<file path="src/rtl/mcpu_mem_pkg.sv">
// -----------------------------------------------------------------------------
// mcpu_mem_pkg
// Shared definitions for the MCPU memory initiator slice:
//   - default word/address widths and prefetch depth
//   - data-port FSM state encoding
//   - default prefetch FIFO entry layout {addr, data}
// -----------------------------------------------------------------------------
package mcpu_mem_pkg;

   localparam int WORD_SIZE_DEF   = 8;
   localparam int ADDR_WIDTH_DEF  = 8;
   localparam int FETCH_DEPTH_DEF = 2;

   // Data-port sequencing: accept, one strobe cycle, one response cycle.
   typedef enum logic [1:0] {
      IDLE = 2'd0,
      WR   = 2'd1,
      RD   = 2'd2,
      RSP  = 2'd3
   } data_state_t;

   // One prefetched instruction word together with the address it came from.
   typedef struct packed {
      logic [ADDR_WIDTH_DEF-1:0] addr;
      logic [WORD_SIZE_DEF-1:0]  data;
   } fetch_entry_t;

endpackage

</file>
<file path="src/rtl/mcpu_prefetch_fifo.sv">
// -----------------------------------------------------------------------------
// mcpu_prefetch_fifo
// Small circular FIFO holding prefetched {addr, data} entries.
// Ports:
//   clk, rst_n    clock, asynchronous active-low reset
//   flush         drop all entries (wins over push/pop in the same cycle)
//   push          write push_entry; accepted when not full or when popping
//   push_entry    entry to store
//   pop           advance the head; ignored when empty
//   count         number of valid entries (0..DEPTH)
//   head          entry at the read pointer
//   match_addr    address compared against every valid entry
//   match_hit     1 when any valid entry holds match_addr
// DEPTH must be a power of two so the pointers wrap by overflow.
// -----------------------------------------------------------------------------
module mcpu_prefetch_fifo
   import mcpu_mem_pkg::*;
#(
   parameter int  DEPTH   = FETCH_DEPTH_DEF,
   parameter int  AW      = ADDR_WIDTH_DEF,
   parameter type entry_t = fetch_entry_t
)(
   input  logic                       clk,
   input  logic                       rst_n,
   input  logic                       flush,
   input  logic                       push,
   input  entry_t                     push_entry,
   input  logic                       pop,
   output logic [$clog2(DEPTH):0]     count,
   output entry_t                     head,
   input  logic [AW-1:0]              match_addr,
   output logic                       match_hit
);

   localparam int PW = $clog2(DEPTH);
   localparam int CW = PW + 1;

   logic [PW-1:0] rd_ptr_r;
   logic [PW-1:0] wr_ptr_r;
   logic [CW-1:0] count_r;
   entry_t        mem_r [DEPTH];
   logic          push_ok_s;
   logic          pop_ok_s;
   logic [PW-1:0] off_s [DEPTH];

   // Qualify push/pop against the current fill level.
   always_comb begin
      pop_ok_s  = pop && (count_r != CW'(0));
      push_ok_s = push && ((count_r < CW'(DEPTH)) || pop_ok_s);
   end

   // Pointer, count and storage update; storage is not cleared by flush.
   always_ff @(posedge clk or negedge rst_n) begin
      if (!rst_n) begin
         rd_ptr_r <= PW'(0);
         wr_ptr_r <= PW'(0);
         count_r  <= CW'(0);
         for (int i = 0; i < DEPTH; i++) begin
            mem_r[i] <= entry_t'(0);
         end
      end else if (flush) begin
         rd_ptr_r <= PW'(0);
         wr_ptr_r <= PW'(0);
         count_r  <= CW'(0);
      end else begin
         if (push_ok_s) begin
            mem_r[wr_ptr_r] <= push_entry;
            wr_ptr_r        <= wr_ptr_r + PW'(1);
         end
         if (pop_ok_s) begin
            rd_ptr_r <= rd_ptr_r + PW'(1);
         end
         case ({push_ok_s, pop_ok_s})
            2'b10:   count_r <= count_r + CW'(1);
            2'b01:   count_r <= count_r - CW'(1);
            default: count_r <= count_r;
         endcase
      end
   end

   // Address match over live entries only: slot i is live when its distance
   // from the read pointer is below the fill level.
   always_comb begin
      match_hit = 1'b0;
      for (int i = 0; i < DEPTH; i++) begin
         off_s[i] = PW'(i) - rd_ptr_r;
         if (({1'b0, off_s[i]} < count_r) && (mem_r[i].addr == match_addr)) begin
            match_hit = 1'b1;
         end else begin
            match_hit = match_hit;
         end
      end
   end

   assign count = count_r;
   assign head  = mem_r[rd_ptr_r];

endmodule

</file>
<file path="src/rtl/mcpu_mem_initiator.sv">
// -----------------------------------------------------------------------------
// mcpu_mem_initiator
// Sole driver of the RAM controller inputs. Two independent paths:
//   - data port: core load/store requests become single-cycle ram_we/ram_re
//     strobes, followed by a one-cycle rsp_valid pulse (3 cycles/request).
//   - fetch port: sequential prefetcher reading ram_instrrd at fpc into a
//     small FIFO presented to the core as instr_valid/instr_data/instr_addr.
// Ports:
//   clk, rst_n                      clock, asynchronous active-low reset
//   req_valid/req_ready/req_we/req_addr/req_wdata   core data request
//   rsp_valid/rsp_rdata             completion pulse and load data
//   pc_load/pc_value                fetch redirect
//   instr_valid/instr_ready/instr_data/instr_addr   prefetch FIFO head
//   ram_we/ram_re/ram_addr/ram_datawr/ram_datard    RAM data port
//   ram_instraddr/ram_instrrd       RAM instruction port
// Build option:
//   MCPU_SMC_SNOOP_EN  a store hitting any prefetched address flushes the
//                      FIFO and restarts fetch at the head address.
// -----------------------------------------------------------------------------
module mcpu_mem_initiator
   import mcpu_mem_pkg::*;
#(
   parameter int WORD_SIZE   = WORD_SIZE_DEF,
   parameter int ADDR_WIDTH  = ADDR_WIDTH_DEF,
   parameter int FETCH_DEPTH = FETCH_DEPTH_DEF
)(
   input  logic                  clk,
   input  logic                  rst_n,
   input  logic                  req_valid,
   output logic                  req_ready,
   input  logic                  req_we,
   input  logic [ADDR_WIDTH-1:0] req_addr,
   input  logic [WORD_SIZE-1:0]  req_wdata,
   output logic                  rsp_valid,
   output logic [WORD_SIZE-1:0]  rsp_rdata,
   input  logic                  pc_load,
   input  logic [ADDR_WIDTH-1:0] pc_value,
   output logic                  instr_valid,
   input  logic                  instr_ready,
   output logic [WORD_SIZE-1:0]  instr_data,
   output logic [ADDR_WIDTH-1:0] instr_addr,
   output logic                  ram_we,
   output logic                  ram_re,
   output logic [ADDR_WIDTH-1:0] ram_addr,
   output logic [WORD_SIZE-1:0]  ram_datawr,
   input  logic [WORD_SIZE-1:0]  ram_datard,
   output logic [ADDR_WIDTH-1:0] ram_instraddr,
   input  logic [WORD_SIZE-1:0]  ram_instrrd
);

   localparam int CW = $clog2(FETCH_DEPTH) + 1;

   typedef struct packed {
      logic [ADDR_WIDTH-1:0] addr;
      logic [WORD_SIZE-1:0]  data;
   } entry_t;

   // ---------------------------------------------------------------- data port
   data_state_t           state_r;
   data_state_t           state_nxt_s;
   logic                  accept_s;
   logic                  req_ready_r;
   logic                  ram_we_r;
   logic                  ram_re_r;
   logic                  rsp_valid_r;
   logic [ADDR_WIDTH-1:0] ram_addr_r;
   logic [WORD_SIZE-1:0]  ram_datawr_r;
   logic [WORD_SIZE-1:0]  rsp_rdata_r;

   // Next-state decode for the data FSM.
   always_comb begin
      state_nxt_s = state_r;
      accept_s    = 1'b0;
      case (state_r)
         IDLE: begin
            if (req_valid && req_ready_r) begin
               accept_s    = 1'b1;
               state_nxt_s = req_we ? WR : RD;
            end else begin
               state_nxt_s = IDLE;
            end
         end
         WR:      state_nxt_s = RSP;
         RD:      state_nxt_s = RSP;
         RSP:     state_nxt_s = IDLE;
         default: state_nxt_s = IDLE;
      endcase
   end

   // Data FSM state register.
   always_ff @(posedge clk or negedge rst_n) begin
      if (!rst_n) begin
         state_r <= IDLE;
      end else begin
         state_r <= state_nxt_s;
      end
   end

   // Registered data-port outputs, decoded from the state being entered so
   // strobes line up exactly with the WR/RD cycle. req_ready stays low until
   // the first edge after reset release.
   always_ff @(posedge clk or negedge rst_n) begin
      if (!rst_n) begin
         req_ready_r  <= 1'b0;
         ram_we_r     <= 1'b0;
         ram_re_r     <= 1'b0;
         rsp_valid_r  <= 1'b0;
         ram_addr_r   <= {ADDR_WIDTH{1'b0}};
         ram_datawr_r <= {WORD_SIZE{1'b0}};
         rsp_rdata_r  <= {WORD_SIZE{1'b0}};
      end else begin
         req_ready_r <= (state_nxt_s == IDLE);
         ram_we_r    <= (state_nxt_s == WR);
         ram_re_r    <= (state_nxt_s == RD);
         rsp_valid_r <= (state_nxt_s == RSP);
         if (accept_s) begin
            ram_addr_r <= req_addr;
         end
         // Write data only changes for stores so it holds through loads.
         if (accept_s && req_we) begin
            ram_datawr_r <= req_wdata;
         end
         if (state_r == RD) begin
            rsp_rdata_r <= ram_datard;
         end
      end
   end

   assign req_ready  = req_ready_r;
   assign ram_we     = ram_we_r;
   assign ram_re     = ram_re_r;
   assign ram_addr   = ram_addr_r;
   assign ram_datawr = ram_datawr_r;
   assign rsp_valid  = rsp_valid_r;
   assign rsp_rdata  = rsp_rdata_r;

   // --------------------------------------------------------------- fetch path
   logic [ADDR_WIDTH-1:0] fpc_r;
   logic [CW-1:0]         count_s;
   entry_t                head_s;
   entry_t                push_entry_s;
   logic                  instr_valid_s;
   logic                  pop_s;
   logic                  fetch_push_s;
   logic                  flush_s;
   logic                  match_hit_s;
   logic                  snoop_hit_s;

   assign instr_valid_s = (count_s != CW'(0));
   assign pop_s         = instr_valid_s && instr_ready;
   // Fill whenever a slot is free, including the slot freed by this pop.
   assign fetch_push_s  = (count_s < CW'(FETCH_DEPTH)) || pop_s;
   assign flush_s       = pc_load || snoop_hit_s;

   assign push_entry_s.addr = fpc_r;
   assign push_entry_s.data = ram_instrrd;

`ifdef MCPU_SMC_SNOOP_EN
   // A store landing on any prefetched word invalidates the prefetch.
   assign snoop_hit_s = ram_we_r && match_hit_s;
`else
   logic unused_match_s;
   assign unused_match_s = match_hit_s;
   assign snoop_hit_s    = 1'b0;
`endif

   // Fetch pointer: redirect, then snoop restart at the head, then advance.
   always_ff @(posedge clk or negedge rst_n) begin
      if (!rst_n) begin
         fpc_r <= {ADDR_WIDTH{1'b0}};
      end else if (pc_load) begin
         fpc_r <= pc_value;
      end else if (snoop_hit_s) begin
         fpc_r <= head_s.addr;
      end else if (fetch_push_s) begin
         fpc_r <= fpc_r + ADDR_WIDTH'(1);
      end else begin
         fpc_r <= fpc_r;
      end
   end

   mcpu_prefetch_fifo #(
      .DEPTH   (FETCH_DEPTH),
      .AW      (ADDR_WIDTH),
      .entry_t (entry_t)
   ) u_fifo (
      .clk        (clk),
      .rst_n      (rst_n),
      .flush      (flush_s),
      .push       (fetch_push_s),
      .push_entry (push_entry_s),
      .pop        (pop_s),
      .count      (count_s),
      .head       (head_s),
      .match_addr (ram_addr_r),
      .match_hit  (match_hit_s)
   );

   assign ram_instraddr = fpc_r;
   assign instr_valid   = instr_valid_s;
   assign instr_data    = head_s.data;
   assign instr_addr    = head_s.addr;

endmodule

</file>
<file path="config.mk">
export PLATFORM = ihp-sg13g2
export DESIGN_NAME = mcpu_mem_initiator
export DESIGN_NICKNAME = d
export VERILOG_FILES = /design/src/rtl/mcpu_mem_pkg.sv /design/src/rtl/mcpu_prefetch_fifo.sv /design/src/rtl/mcpu_mem_initiator.sv
export SDC_FILE = /design/constraint.sdc
export NUM_CORES = 1
export LEC_CHECK = 0
export ABC_AREA = 1
export ABC_CLOCK_PERIOD_IN_PS = 1520
export BUFFER_PORTS_ARGS = -buffer_cell sg13g2_buf_4
export CAP_MARGIN = 25
export CORE_MARGIN = 22
export CORE_UTILIZATION = 56
export CTS_CLUSTER_DIAMETER = 50
export CTS_CLUSTER_SIZE = 6
export DETAILED_ROUTE_END_ITERATION = 12
export GPL_ROUTABILITY_DRIVEN = 0
export MAX_ROUTING_LAYER = Metal4
export PLACE_DENSITY = 0.87
export REMOVE_ABC_BUFFERS = 1
export SLEW_MARGIN = 10
export SYNTH_ARGS = -nofsm -noshare
export SYNTH_HDL_FRONTEND = slang
export SYNTH_SLANG_ARGS = --single-unit
</file>
<file path="constraint.sdc">
create_clock -name clk -period 1.52 [get_ports clk]
set_input_delay 0.304 -clock clk [delete_from_list [all_inputs] [get_ports clk]]
set_output_delay 0.304 -clock clk [all_outputs]
set_load 0.02 [all_outputs]
</file>
### Word level (Yosys, flattened, before mapping)

Index checks and enable logic that the tools add are counted.

* register bits: 74
* memories kept: 0
* bits in writable memories: 0
* latch bits: 0
* bits in read-only memories: 0

* bitwise operators: 3
* shifts and indexed selects: 0
* $add $sub $neg: 5
* equality and inequality tests: 8
* reductions and logical operators: 17
* divide/modulo/power cells: 0
* mux-type cells: 19
* $mul: 0
* order comparisons: 4

Operators with widths (number)
* 2-to-1 mux 16 bit: 4
* bitwise mux 32 bit: 1
* demux 16 bit (select 1 bit): 1
* 2-to-1 mux 8 bit: 2
* equality test 2 bit, second input constant: 5
* adder 8 x 1 -> 8 bit, second input constant: 1
* nonzero test 2 bit: 4
* equality test 2 x 1 -> 1 bit, second input constant: 3
* logical AND 1 bit: 6
* 2-to-1 mux 1 bit: 6
* 2-to-1 mux 2 bit: 3
* one-hot mux 2 bit (3 select lines): 1
* greater-or-equal comparator 2 bit, second input constant: 2
* zero test 2 bit: 2
* inverter 1 -> 2 bit: 2
* one-hot mux 2 bit (2 select lines): 1
* nonzero test 3 bit: 1
* adder 1 bit, second input constant: 2
* adder 2 x 1 -> 2 bit, second input constant: 1
* logical OR 1 bit: 2
* < comparator 2 x 1 -> 1 bit, second input constant: 1
* < comparator 2 bit, second input constant: 1
* AND reduction 2 bit: 1
* OR reduction 2 bit: 1
* other kinds (2): 2

### Logic depth before layout (Yosys ltp)

Gate-level depths: netlist (run 1).

* depth after elaboration: 8
* depth in mapped cells: 8
* gate-level depth less buffers: 7

### Modules after synthesis

A second synthesis (run 1) with hierarchy kept.

* cells, all modules: 349
* area, all modules: 6348.2 µm²

Modules (own cells, without submodules)
* mcpu_prefetch_fifo: cells an instance 223, area each 3490.8 µm², instances 1, seq. area each 1763.6 µm²
* mcpu_mem_initiator: cells an instance 126, area each 2857.4 µm², instances 1, seq. area each 1861.6 µm²

### Worst setup path after synthesis (run 1)

OpenSTA, ideal clock, no wires.

* path type: register to output
* from: reg u_fifo.rd_ptr_r
* to: out instr_addr[0]
* cell stages (with the launch flop): 4
* slack: 548 ps
* arrival: 668 ps
* cell sequence: dfrbpq_1 > buf_2 > buf_2 > mux2_1

* cells in the longest elaborated chain, start to end: 4

RTL lines
* from (decl): line mcpu_prefetch_fifo.sv:38 `logic [PW-1:0] rd_ptr_r;`
* from (signal assigned): line mcpu_prefetch_fifo.sv:71 `rd_ptr_r <= rd_ptr_r + PW'(1);`
* inverter 1 -> 2 bit (implied by the code): line mcpu_prefetch_fifo.sv:96 `assign head = mem_r[rd_ptr_r];`
* 2-to-1 mux 16 bit (implied by the code) (3 in a row): line mcpu_prefetch_fifo.sv:96
* to (decl): line mcpu_mem_initiator.sv:41 `output logic [ADDR_WIDTH-1:0] instr_addr,`

Every way passes these cells. The select of a mux whose other input is x is not followed.

### Worst setup path in the final report (run 1)

* from: reg u_fifo.rd_ptr_r
* to: out instr_data[4]

* cells in the longest elaborated chain, start to end: 4

RTL lines
* inverter 1 -> 2 bit (implied by the code): line mcpu_prefetch_fifo.sv:96
* 2-to-1 mux 16 bit (implied by the code) (3 in a row): line mcpu_prefetch_fifo.sv:96
* to (decl): line mcpu_mem_initiator.sv:40 `output logic [WORD_SIZE-1:0] instr_data,`

Every way passes these cells. The select of a mux whose other input is x is not followed.

==> flow_metrics.py, run 1 <==
metrics = {
    "logic_synthesis": {
        "synth_compound_area_share_pct": 7.47,
        "synth_flop_cell": "dfrbpq_1",
        "yosysMostFrequentCell": "dfrbpq_1",
        "syn_area_per_cell_um2": 20.3,
        "synth_xor_area_share_pct": 0.504,
        "synth_top_area_share_pct": 63.0,
        "synth_cell_types": 26,
        "syn_inst": 283,
        "yosysSeqAreaShare_pct": 63.0,
        "yosys_warnings": 1,
        "yosysTopAreaCell": "dfrbpq_1",
        "yosys.area_share.simple_pct": 11.3,
        "synth_comb_area_leader": "multiplexers",
        "synth_top_cells_by_area": "dfrbpq_1, mux2_1, nand2_1, o21ai_1, inv_1",
        "syn-cell-area_um2": 5760,
        "yosys-top-cells-count": "dfrbpq_1, nand2_1, mux2_1, o21ai_1, inv_1",
        "synth.area.mux_share_pct": 12.6,
        "synth_seq_cells": 74,
    },
    "cells_and_area": {
        "n_fill_cell": 411,
        "nNetsFinal": 463,
        "area_growth_pct": 33.6,
        "diodes": 0,
        "stdcell_area_um2": 7690,
        "drive_gt1_share_pct": 29.7,
        "fin_util_pct": 77.3,
        "fin_cells": 421,
    },
    "sta": {
        "worst_slew_pin_slew_ns": 0.337,
        "fin_crit_sh_pct": 93.2,
        "max_freq_mhz": 706,
        "hold_viol": 0,
        "skew_ns": 0.00298,
        "setup_tns_ns": 0,
        "drv_fanout": 1,
        "finalWorstSetupSlack_ns": 0.103,
        "slew_viol_final": 0,
        "rsz0062_at_grt": "no",
        "relSlewSlack_pct": 86.5,
        "layout_min_cycle_time_ns": 1.42,
        "whs_ns": 0.115,
        "setup_violations": 0,
    },
    "die": {
        "start_util_pct": 57.8,
        "core-area_um2": 9950,
        "fp.dieArea_um2": 21100,
        "fp.dieW_um": 145,
        "rows": 26,
        "die_height_um": 145,
        "n_tap_cell": 0,
        "io_pins": 99,
    },
    "place": {
        "place_hpwl_um": 9470,
        "placed_cell_area_um2": 7260,
        "pre_cts_ws_ns": 0.280,
        "port_buffers": 98,
        "placed_cells": 398,
    },
    "clocking": {
        "cts_max_level": 4,
        "cts_buffer_depth": 2,
        "clkLatencyLatePin_ns": 0.33,
        "cts_hold_buffers": 0,
        "cts.root.buffer_cell": "buf_4",
        "numCtsBuffers": 17,
        "cts_num_sinks": 74,
        "cts_tree": "done",
        "clk_pin_slew_ns": 0.03,
    },
    "route": {
        "wl_metal3_um": 4430,
        "drtIter0Drc": 175,
        "wl_per_cell_um": 28.1,
        "wl_metal4_um": 194,
        "drc": 0,
        "vias": 2478,
        "dr.pass1.iters": 4,
        "wirelength_um": 11800,
        "wl_metal2_um": 7190,
        "via_per_inst": 5.89,
        "ant_nets": 0,
    },
    "global_route": {
        "grt_pass1_wl_um": 18300,
        "antenna_found_initial": 0,
        "overflow": 0,
        "grt_usage_pct": 11.0,
        "grt_max_degree": 17,
        "first_global_vias": 2558,
    },
    "min_path": {
        "hold_class": "input port to flip-flop",
    },
    "pwr": {
        "ir_drop_mv": 9.77,
        "total_power_mw": 6.53,
        "cellPowerDensity_nw_per_um2": 850,
        "leakage_nw": 205,
    },
    "setup_path": {
        "crit_end": "instr_data[4]",
        "r2r-start": "state_r[0]$_DFF_PN0_",
        "ff2ff_setup_slack_ns": 0.45,
        "arrival_ns": 1.11,
        "criticalPathCategory": "flip-flop to primary output",
        "r2r-end": "ram_addr[4]$_DFFE_PN0P_",
        "cp_max_fo": 7,
        "crit_start": "u_fifo.rd_ptr_r$_DFFE_PN0P_",
        "reg2reg_depth": 5,
        "end_kind": "primary output",
        "cp.required_ns": 1.22,
        "startpoint_type": "flip-flop",
    },
    "status": {
        "outcome": "finished with violations",
        "violations": "fanout limit",
    },
    "flow_run": {
        "cap_violations": 0,
    },
}
## critical path: stages (launching register included)
cell      delay [ns]
dfrbpq_1        0.29
buf_2           0.19
mux2_1          0.20
buf_4           0.10
## sequential cells by signal, indices dropped and copies added (netlist names)
name and cells:
u_fifo.wr_ptr_r 1, ram_datawr 8, u_fifo.count 2, ram_we 1
ram_instraddr 8, ram_re 1, rsp_valid 1, u_fifo.mem_r 32
state_r 2, req_ready 1, ram_addr 8, u_fifo.rd_ptr_r 1
rsp_rdata 8
## layout by cell type (no fill, tap or decap)
| cell type | instances |
|---|---|
| buf_4 | 100 |
| dfrbpq_1 | 74 |
| nand2_1 | 51 |
| mux2_1 | 40 |
| o21ai_1 | 37 |
| inv_1 | 34 |
| buf_1 | 25 |
| buf_8 | 16 |
| nand3_1 | 9 |
| nor2_1 | 5 |
| a21oi_1 | 4 |
| a22oi_1 | 4 |
| nand2_2 | 3 |
| buf_2 | 3 |
| nand2b_1 | 2 |
| nand4_1 | 2 |
| nor3_1 | 2 |
| nor2b_1 | 1 |
| xor2_1 | 1 |
| inv_2 | 1 |
| nor2_2 | 1 |
| nor3_2 | 1 |
| and2_1 | 1 |
| and3_1 | 1 |
| xnor2_1 | 1 |
| nand3b_1 | 1 |
| a221oi_1 | 1 |
## layout make-up
| type | instances | area [um^2] | area share [%] |
|---|---|---|---|
| flip-flops and latches | 74 | 3630 | 47.1 |
| clock inverters | 6 | 32.7 | 0.425 |
| multi-input cells | 168 | 1830 | 23.9 |
| repair buffers | 127 | 1650 | 21.4 |
| clock buffers | 17 | 392 | 5.10 |
| inverters | 29 | 160 | 2.08 |
## repair_timing
item                       4_1_cts  5_1_grt
resized for setup                0        1
setup buffers                    0        0
setup endpoints to repair        0        6
## how the worst min path moves through the flow
stage,start,to,cells after the start
after floorplan,u_fifo.mem_r[16]$_DFFE_PN0P_,u_fifo.mem_r[16]$_DFFE_PN0P_,2
after CTS,req_we,ram_re$_DFF_PN0_,2
after detailed placement,u_fifo.mem_r[7]$_DFFE_PN0P_,u_fifo.mem_r[7]$_DFFE_PN0P_,2
after global routing,req_we,ram_re$_DFF_PN0_,2
after global placement,u_fifo.mem_r[4]$_DFFE_PN0P_,u_fifo.mem_r[4]$_DFFE_PN0P_,2
final,req_we,ram_re$_DFF_PN0_,2
## routing by layer
metal   GRT usage, %  part of all wire, %  vias up
Metal1             -                    -     1280
Metal2          22.3                   61     1152
Metal3          10.7                   38       46
Metal4             0                  1.6        0
Metal5             -                    0        -
## logic make-up (layout without fill, tap and decap cells)
group | Yosys count | count (layout)
DFF | 74 | 74
buffers and inverters | 41 | 179
AOI/OAI and AO/OA | 46 | 46
muxes | 40 | 40
xor gates and xnor gates | 2 | 2
and+or+nand+nor | 80 | 80
## power breakdown
group          internal, mW  switching, mW
Sequential             3.42          0.229
Clock                 0.803          0.499
Combinational         0.859          0.723
Total                  5.08           1.45
Note: power is estimated with default switching activity, not from simulation.
==> run 2: changes to the inputs <==
--- a/config.mk
+++ b/config.mk
@@ -6,17 +6,17 @@
 export NUM_CORES = 1
 export LEC_CHECK = 0
 export ABC_AREA = 1
-export ABC_CLOCK_PERIOD_IN_PS = 1520
+export ABC_CLOCK_PERIOD_IN_PS = 1300
 export BUFFER_PORTS_ARGS = -buffer_cell sg13g2_buf_4
 export CAP_MARGIN = 25
 export CORE_MARGIN = 22
-export CORE_UTILIZATION = 56
+export CORE_UTILIZATION = 46
 export CTS_CLUSTER_DIAMETER = 50
 export CTS_CLUSTER_SIZE = 6
 export DETAILED_ROUTE_END_ITERATION = 12
 export GPL_ROUTABILITY_DRIVEN = 0
 export MAX_ROUTING_LAYER = Metal4
-export PLACE_DENSITY = 0.87
+export PLACE_DENSITY = 0.76
 export REMOVE_ABC_BUFFERS = 1
 export SLEW_MARGIN = 10
 export SYNTH_ARGS = -nofsm -noshare
==> constraint.sdc (replaced) <==
create_clock -name clk -period 1.3 [get_ports clk]
set_input_delay 0.26 -clock clk [delete_from_list [all_inputs] [get_ports clk]]
set_output_delay 0.26 -clock clk [all_outputs]
set_load 0.02 [all_outputs]
==> flow_metrics.py, run 2 (synthesized netlist as in run 1, its figures left out) <==
metrics = {
    "cells_and_area": {
        "fin_util_pct": 63.6,
        "multiInputGateArea_um2": 1830,
        "area_growth_pct": 34.8,
        "layout_common_cells": "buf_4, dfrbpq_1, nand2_1",
        "n_fill_cell": 595,
        "top_register": "u_fifo.mem_r",
        "diodes": 0,
        "final_common_cell": "buf_4",
        "seqCellArea_um2": 3630,
        "nNetsFinal": 469,
        "largest_reg_flops": 32,
        "stdcell_area_um2": 7760,
        "drive_gt1_share_pct": 29.7,
    },
    "place": {
        "placed_cell_area_um2": 7300,
        "place_hpwl_um": 9370,
        "port_buffers": 98,
    },
    "pwr": {
        "power_switching_mw": 1.68,
        "seqPwrFrac_pct": 55.7,
        "leakage_nw": 342,
        "pwr-share-clk_pct": 20.0,
        "ir_drop_mv": 8.53,
        "p_sw_share_pct": 22.0,
        "combPwrFrac_pct": 24.3,
        "p_int_mw": 5.95,
        "cellPowerDensity_nw_per_um2": 984,
    },
    "setup_path": {
        "startpoint_type": "flip-flop",
        "crit_path_cell_trace": "buf_8, mux2_1, buf_4",
        "criticalPathCategory": "flip-flop to primary output",
        "cp.required_ns": 1.04,
        "end_kind": "primary output",
        "arrival_ns": 0.94,
        "cpMaxStageDelayCell": "dfrbpq_2",
        "cp_max_fo": 7,
        "cpPeakStageDelay_ns": 0.23,
    },
    "clocking": {
        "cts_num_sinks": 74,
        "cts_buffer_depth": 2,
        "cts_max_level": 4,
        "numCtsBuffers": 17,
        "clkLatencyLatePin_ns": 0.33,
        "cts.root.buffer_cell": "buf_4",
        "cts_hold_buffers": 0,
        "cts_tree": "done",
        "postCtsSetupBuffers": 0,
        "clk_pin_slew_ns": 0.03,
    },
    "die": {
        "n_tap_cell": 0,
        "start_util_pct": 47.2,
        "fp.dieArea_um2": 24300,
        "fp.dieW_um": 156,
        "io_pins": 99,
        "rows": 29,
        "core-area_um2": 12200,
        "die_height_um": 156,
    },
    "route": {
        "dr.pass1.iters": 4,
        "drc": 0,
        "wirelength_um": 11600,
        "via_per_inst": 5.52,
        "wl_per_cell_um": 27.2,
        "vias": 2356,
        "ant_nets": 0,
        "drtIter0Drc": 75,
    },
    "sta": {
        "worst_slew_pin_slew_ns": 0.326,
        "slew_viol_final": 0,
        "setup_violations": 0,
        "skew_ns": 0.00244,
        "layout_min_cycle_time_ns": 1.20,
        "relSlewSlack_pct": 87.0,
        "fin_crit_sh_pct": 92.6,
        "whs_ns": 0.0663,
        "hold_viol": 0,
        "max_freq_mhz": 831,
        "drv_fanout": 1,
        "rsz0062_at_grt": "no",
    },
    "global_route": {
        "grt_usage_pct": 9.41,
        "first_global_vias": 2650,
        "grt_max_degree": 17,
        "overflow": 0,
        "grt_pass1_wl_um": 17900,
        "antenna_found_initial": 0,
    },
    "min_path": {
        "hold_class": "input port to flip-flop",
    },
    "status": {
        "outcome": "finished with violations",
        "violations": "fanout limit",
    },
    "flow_run": {
        "cap_violations": 0,
    },
}
-- run 2: cell count changes in the layout (fill, tap and decap cells not counted), sizes merged --
cell	change
buf	+6
-- run 2: worst paths after layout --
check                           slack (ns)                      endpoint  cells after the start                         start
worst max register to register        0.30     ram_datawr[0]$_DFFE_PN0P_                      5          state_r[0]$_DFF_PN0_
worst max-delay path                   0.1                 instr_addr[3]                      3   u_fifo.rd_ptr_r$_DFFE_PN0P_
min in group asynchronous             0.13  u_fifo.mem_r[30]$_DFFE_PN0P_                      1                         rst_n
worst min register to register        0.29  u_fifo.mem_r[15]$_DFFE_PN0P_                      2  u_fifo.mem_r[15]$_DFFE_PN0P_
worst min-delay path                  0.07              ram_re$_DFF_PN0_                      2                        req_we
max in group asynchronous             0.76   u_fifo.mem_r[0]$_DFFE_PN0P_                      3                         rst_n
-- run 2: routing by layer --
metal	GRT usage (%)	vias up	wire [um]
Metal1	-	1283	-
Metal2	18.0	1057	6810
Metal3	9.99	16	4720
Metal4	0.0765	0	81
Metal5	-	-	0
-- run 2: metrics by stage --
| stage | TNS (ns) | instances | worst slack [ns] | total power [mW] |
|---|---|---|---|---|
| floorplan | -0.314 | 271 | -0.0393 | 5.15 |
| global placement | 0 | 404 | 0.223 | 6.11 |
| detailed placement | 0 | 404 | 0.184 | 6.17 |
| CTS | -0.00782 | 427 | -0.00709 | 7.70 |
| global route | 0 | 427 | 0.0319 | 7.95 |
| finish | 0 | 427 | 0.0961 | 7.64 |
-- run 2: worst max-delay path: cells and delay by family, from the launching register on --
kind | cells | cell delay, ns
flops | 1 | 0.23
buf+inv | 2 | 0.20
mux | 1 | 0.17
-- run 2: area by class of cell --
cell class	count	share of cell area, %
sequential	74	46.7
clock buffer	17	5.05
multi-input combinational	168	23.6
inverter	29	2.06
timing repair buffer	133	22.1
clock inverter	6	0.421
-- run 2: repair_timing --
| item | in CTS | in global routing |
|---|---|---|
| hold endpoints to repair | 0 | 0 |
| endpoints found under the setup margin | 11 | 15 |
| gates resized for setup | 3 | 3 |
-- run 2: power by group through the flow --
stage	registers (mW)	clock network (mW)	logic (mW)
after floorplan	4.46	0	0.685
after global placement	4.27	0	1.84
after detailed placement	4.28	0	1.89
after CTS	4.26	1.55	1.89
after global routing	4.31	1.64	2.01
final	4.25	1.53	1.86
==> run 3: changes to the inputs <==
--- a/config.mk
+++ b/config.mk
@@ -9,12 +9,14 @@
 export ABC_CLOCK_PERIOD_IN_PS = 1300
 export BUFFER_PORTS_ARGS = -buffer_cell sg13g2_buf_4
 export CAP_MARGIN = 25
+export CORE_ASPECT_RATIO = 0.75
 export CORE_MARGIN = 22
 export CORE_UTILIZATION = 46
 export CTS_CLUSTER_DIAMETER = 50
 export CTS_CLUSTER_SIZE = 6
 export DETAILED_ROUTE_END_ITERATION = 12
 export GPL_ROUTABILITY_DRIVEN = 0
+export GPL_TIMING_DRIVEN = 1
 export MAX_ROUTING_LAYER = Metal4
 export PLACE_DENSITY = 0.76
 export REMOVE_ABC_BUFFERS = 1
==> flow_metrics.py, run 3 (synthesized netlist as in run 1, its figures left out) <==
metrics = {
    "cells_and_area": {
        "area_growth_pct": 34.2,
        "diodes": 0,
        "drive_gt1_share_pct": 30.5,
        "seqCellArea_um2": 3630,
        "largest_reg_flops": 32,
        "nNetsFinal": 465,
        "top_register": "u_fifo.mem_r",
        "final_common_cell": "buf_4",
        "layout_common_cells": "buf_4, dfrbpq_1, nand2_1",
        "multiInputGateArea_um2": 1830,
        "n_fill_cell": 588,
    },
    "die": {
        "n_tap_cell": 0,
        "fp.dieW_um": 173,
        "core-area_um2": 12200,
        "die_height_um": 141,
        "fp.dieArea_um2": 24400,
        "rows": 25,
        "io_pins": 99,
        "start_util_pct": 47.4,
    },
    "sta": {
        "setup_violations": 0,
        "hold_viol": 0,
        "skew_ns": 0.00254,
        "layout_min_cycle_time_ns": 1.22,
        "slew_viol_final": 0,
        "worst_slew_pin_slew_ns": 0.328,
        "relSlewSlack_pct": 86.9,
        "rsz0062_at_grt": "no",
        "finalWorstSetupSlack_ns": 0.0763,
        "max_freq_mhz": 817,
        "drv_fanout": 1,
        "fin_crit_sh_pct": 94.1,
    },
    "global_route": {
        "grt_max_degree": 17,
        "overflow": 0,
        "antenna_found_initial": 0,
        "first_global_vias": 2603,
        "grt_usage_pct": 8.99,
        "grt_pass1_wl_um": 17600,
    },
    "setup_path": {
        "cpMaxStageDelayCell": "dfrbpq_2",
        "criticalPathCategory": "flip-flop to primary output",
        "crit_family": "buffers and inverters",
        "cpPeakStageDelay_ns": 0.22,
        "r2r-start": "ram_instraddr[0]$_DFFE_PN0P_",
        "reg2reg_depth": 7,
        "crit_path_cell_trace": "buf_4, mux2_1, buf_4",
        "startpoint_type": "flip-flop",
        "ff2ff_setup_slack_ns": 0.32,
        "cp.required_ns": 1.04,
        "end_kind": "primary output",
        "path_buf_inv": 2,
        "cp_max_fo": 8,
        "arrival_ns": 0.96,
        "cpMostUsedCell": "buf_4",
        "r2r-end": "ram_instraddr[6]$_DFFE_PN0P_",
    },
    "min_path": {
        "hold_start": "req_we",
        "hold_depth": 2,
        "hold_class": "input port to flip-flop",
        "hold_end": "ram_re$_DFF_PN0_",
    },
    "clocking": {
        "cts_tree": "done",
        "clk_pin_slew_ns": 0.03,
        "cts_hold_buffers": 0,
        "cts.root.buffer_cell": "buf_4",
        "cts_max_level": 4,
        "cts_num_sinks": 74,
        "numCtsBuffers": 17,
        "cts_buffer_depth": 2,
        "clkLatencyLatePin_ns": 0.33,
        "postCtsSetupBuffers": 0,
    },
    "route": {
        "via_per_inst": 5.54,
        "wirelength_um": 11400,
        "wl_per_cell_um": 27.0,
        "ant_nets": 0,
        "vias": 2344,
        "drtIter0Drc": 113,
        "drc": 0,
        "dr.pass1.iters": 4,
    },
    "place": {
        "port_buffers": 98,
        "place_hpwl_um": 9170,
        "pre_cts_ws_ns": 0.233,
    },
    "pwr": {
        "leakage_nw": 341,
        "seqPwrFrac_pct": 55.6,
        "power_switching_mw": 1.68,
        "cellPowerDensity_nw_per_um2": 987,
        "total_power_mw": 7.63,
        "p_int_mw": 5.95,
        "pwr-share-clk_pct": 20.1,
        "ir_drop_mv": 16.6,
        "p_sw_share_pct": 22.0,
        "combPwrFrac_pct": 24.3,
    },
    "flow_run": {
        "cap_violations": 0,
    },
    "status": {
        "outcome": "finished with violations",
        "violations": "fanout limit",
    },
}
==> run 3: cell count changes in the layout (fill, tap and decap cells not counted), sizes merged <==
| cell | delta |
|---|---|
| buf | -4 |
==> run 3: worst max-delay path by stage <==
stage / start / endpoint / slack (ns) / depth (start not counted)
6_report: u_fifo.rd_ptr_r$_DFFE_PN0P_ / instr_data[3] / 0.08 / 3
5_1_grt: u_fifo.rd_ptr_r$_DFFE_PN0P_ / instr_data[3] / 0.0009 / 3
4_1_cts: u_fifo.rd_ptr_r$_DFFE_PN0P_ / instr_addr[5] / -0.01 / 3
3_5_place_dp: instr_ready / u_fifo.mem_r[1]$_DFFE_PN0P_ / 0.23 / 8
3_3_place_gp: req_valid / ram_datawr[3]$_DFFE_PN0P_ / 0.26 / 6
2_1_floorplan: req_valid / ram_datawr[0]$_DFFE_PN0P_ / -0.04 / 4
==> run 3: power groups by stage <==
stage	Clock, mW	Sequential (mW)	Combinational (mW)
after detailed placement	0	4.27	1.87
after floorplan	0	4.46	0.685
after global placement	0	4.26	1.85
after CTS	1.57	4.25	1.89
final	1.53	4.24	1.85
after global routing	1.65	4.29	2.00
==> run 3: metal layers <==
layer	routed length [um]	vias up	GRT usage [%]
Metal5	0	-	-
Metal4	54	0	0
Metal1	-	1278	-
Metal3	5070	16	10.3
Metal2	6310	1050	16.3
==> run 3: cell type report <==
class	instances	area share, %
Clock buffer	17	5.07
Clock inverter	6	0.423
Inverter	29	2.07
Multi-Input combinational cell	168	23.7
Sequential cell	74	46.9
Timing Repair Buffer	129	21.7
==> run 3: stage by stage <==
step / area, um^2 / cells / hold slack [ns] / util (%) / TNS (ns)
CTS: 7710 / 423 / 0.0609 / 63.5 / -0.0108
global placement: 7280 / 400 / 0.278 / 59.9 / 0
floorplan: 5620 / 271 / 0.268 / - / -0.314
global route: 7730 / 423 / 0.0550 / 63.6 / 0
finish: 7730 / 423 / 0.0708 / 63.6 / 0
detailed placement: 7280 / 400 / 0.282 / 59.9 / 0
==> run 3: repair_timing <==
action	in CTS	in global routing
pin swaps	0	0
hold endpoints to repair	0	0
resized for setup	3	2
setup endpoints to repair	14	15
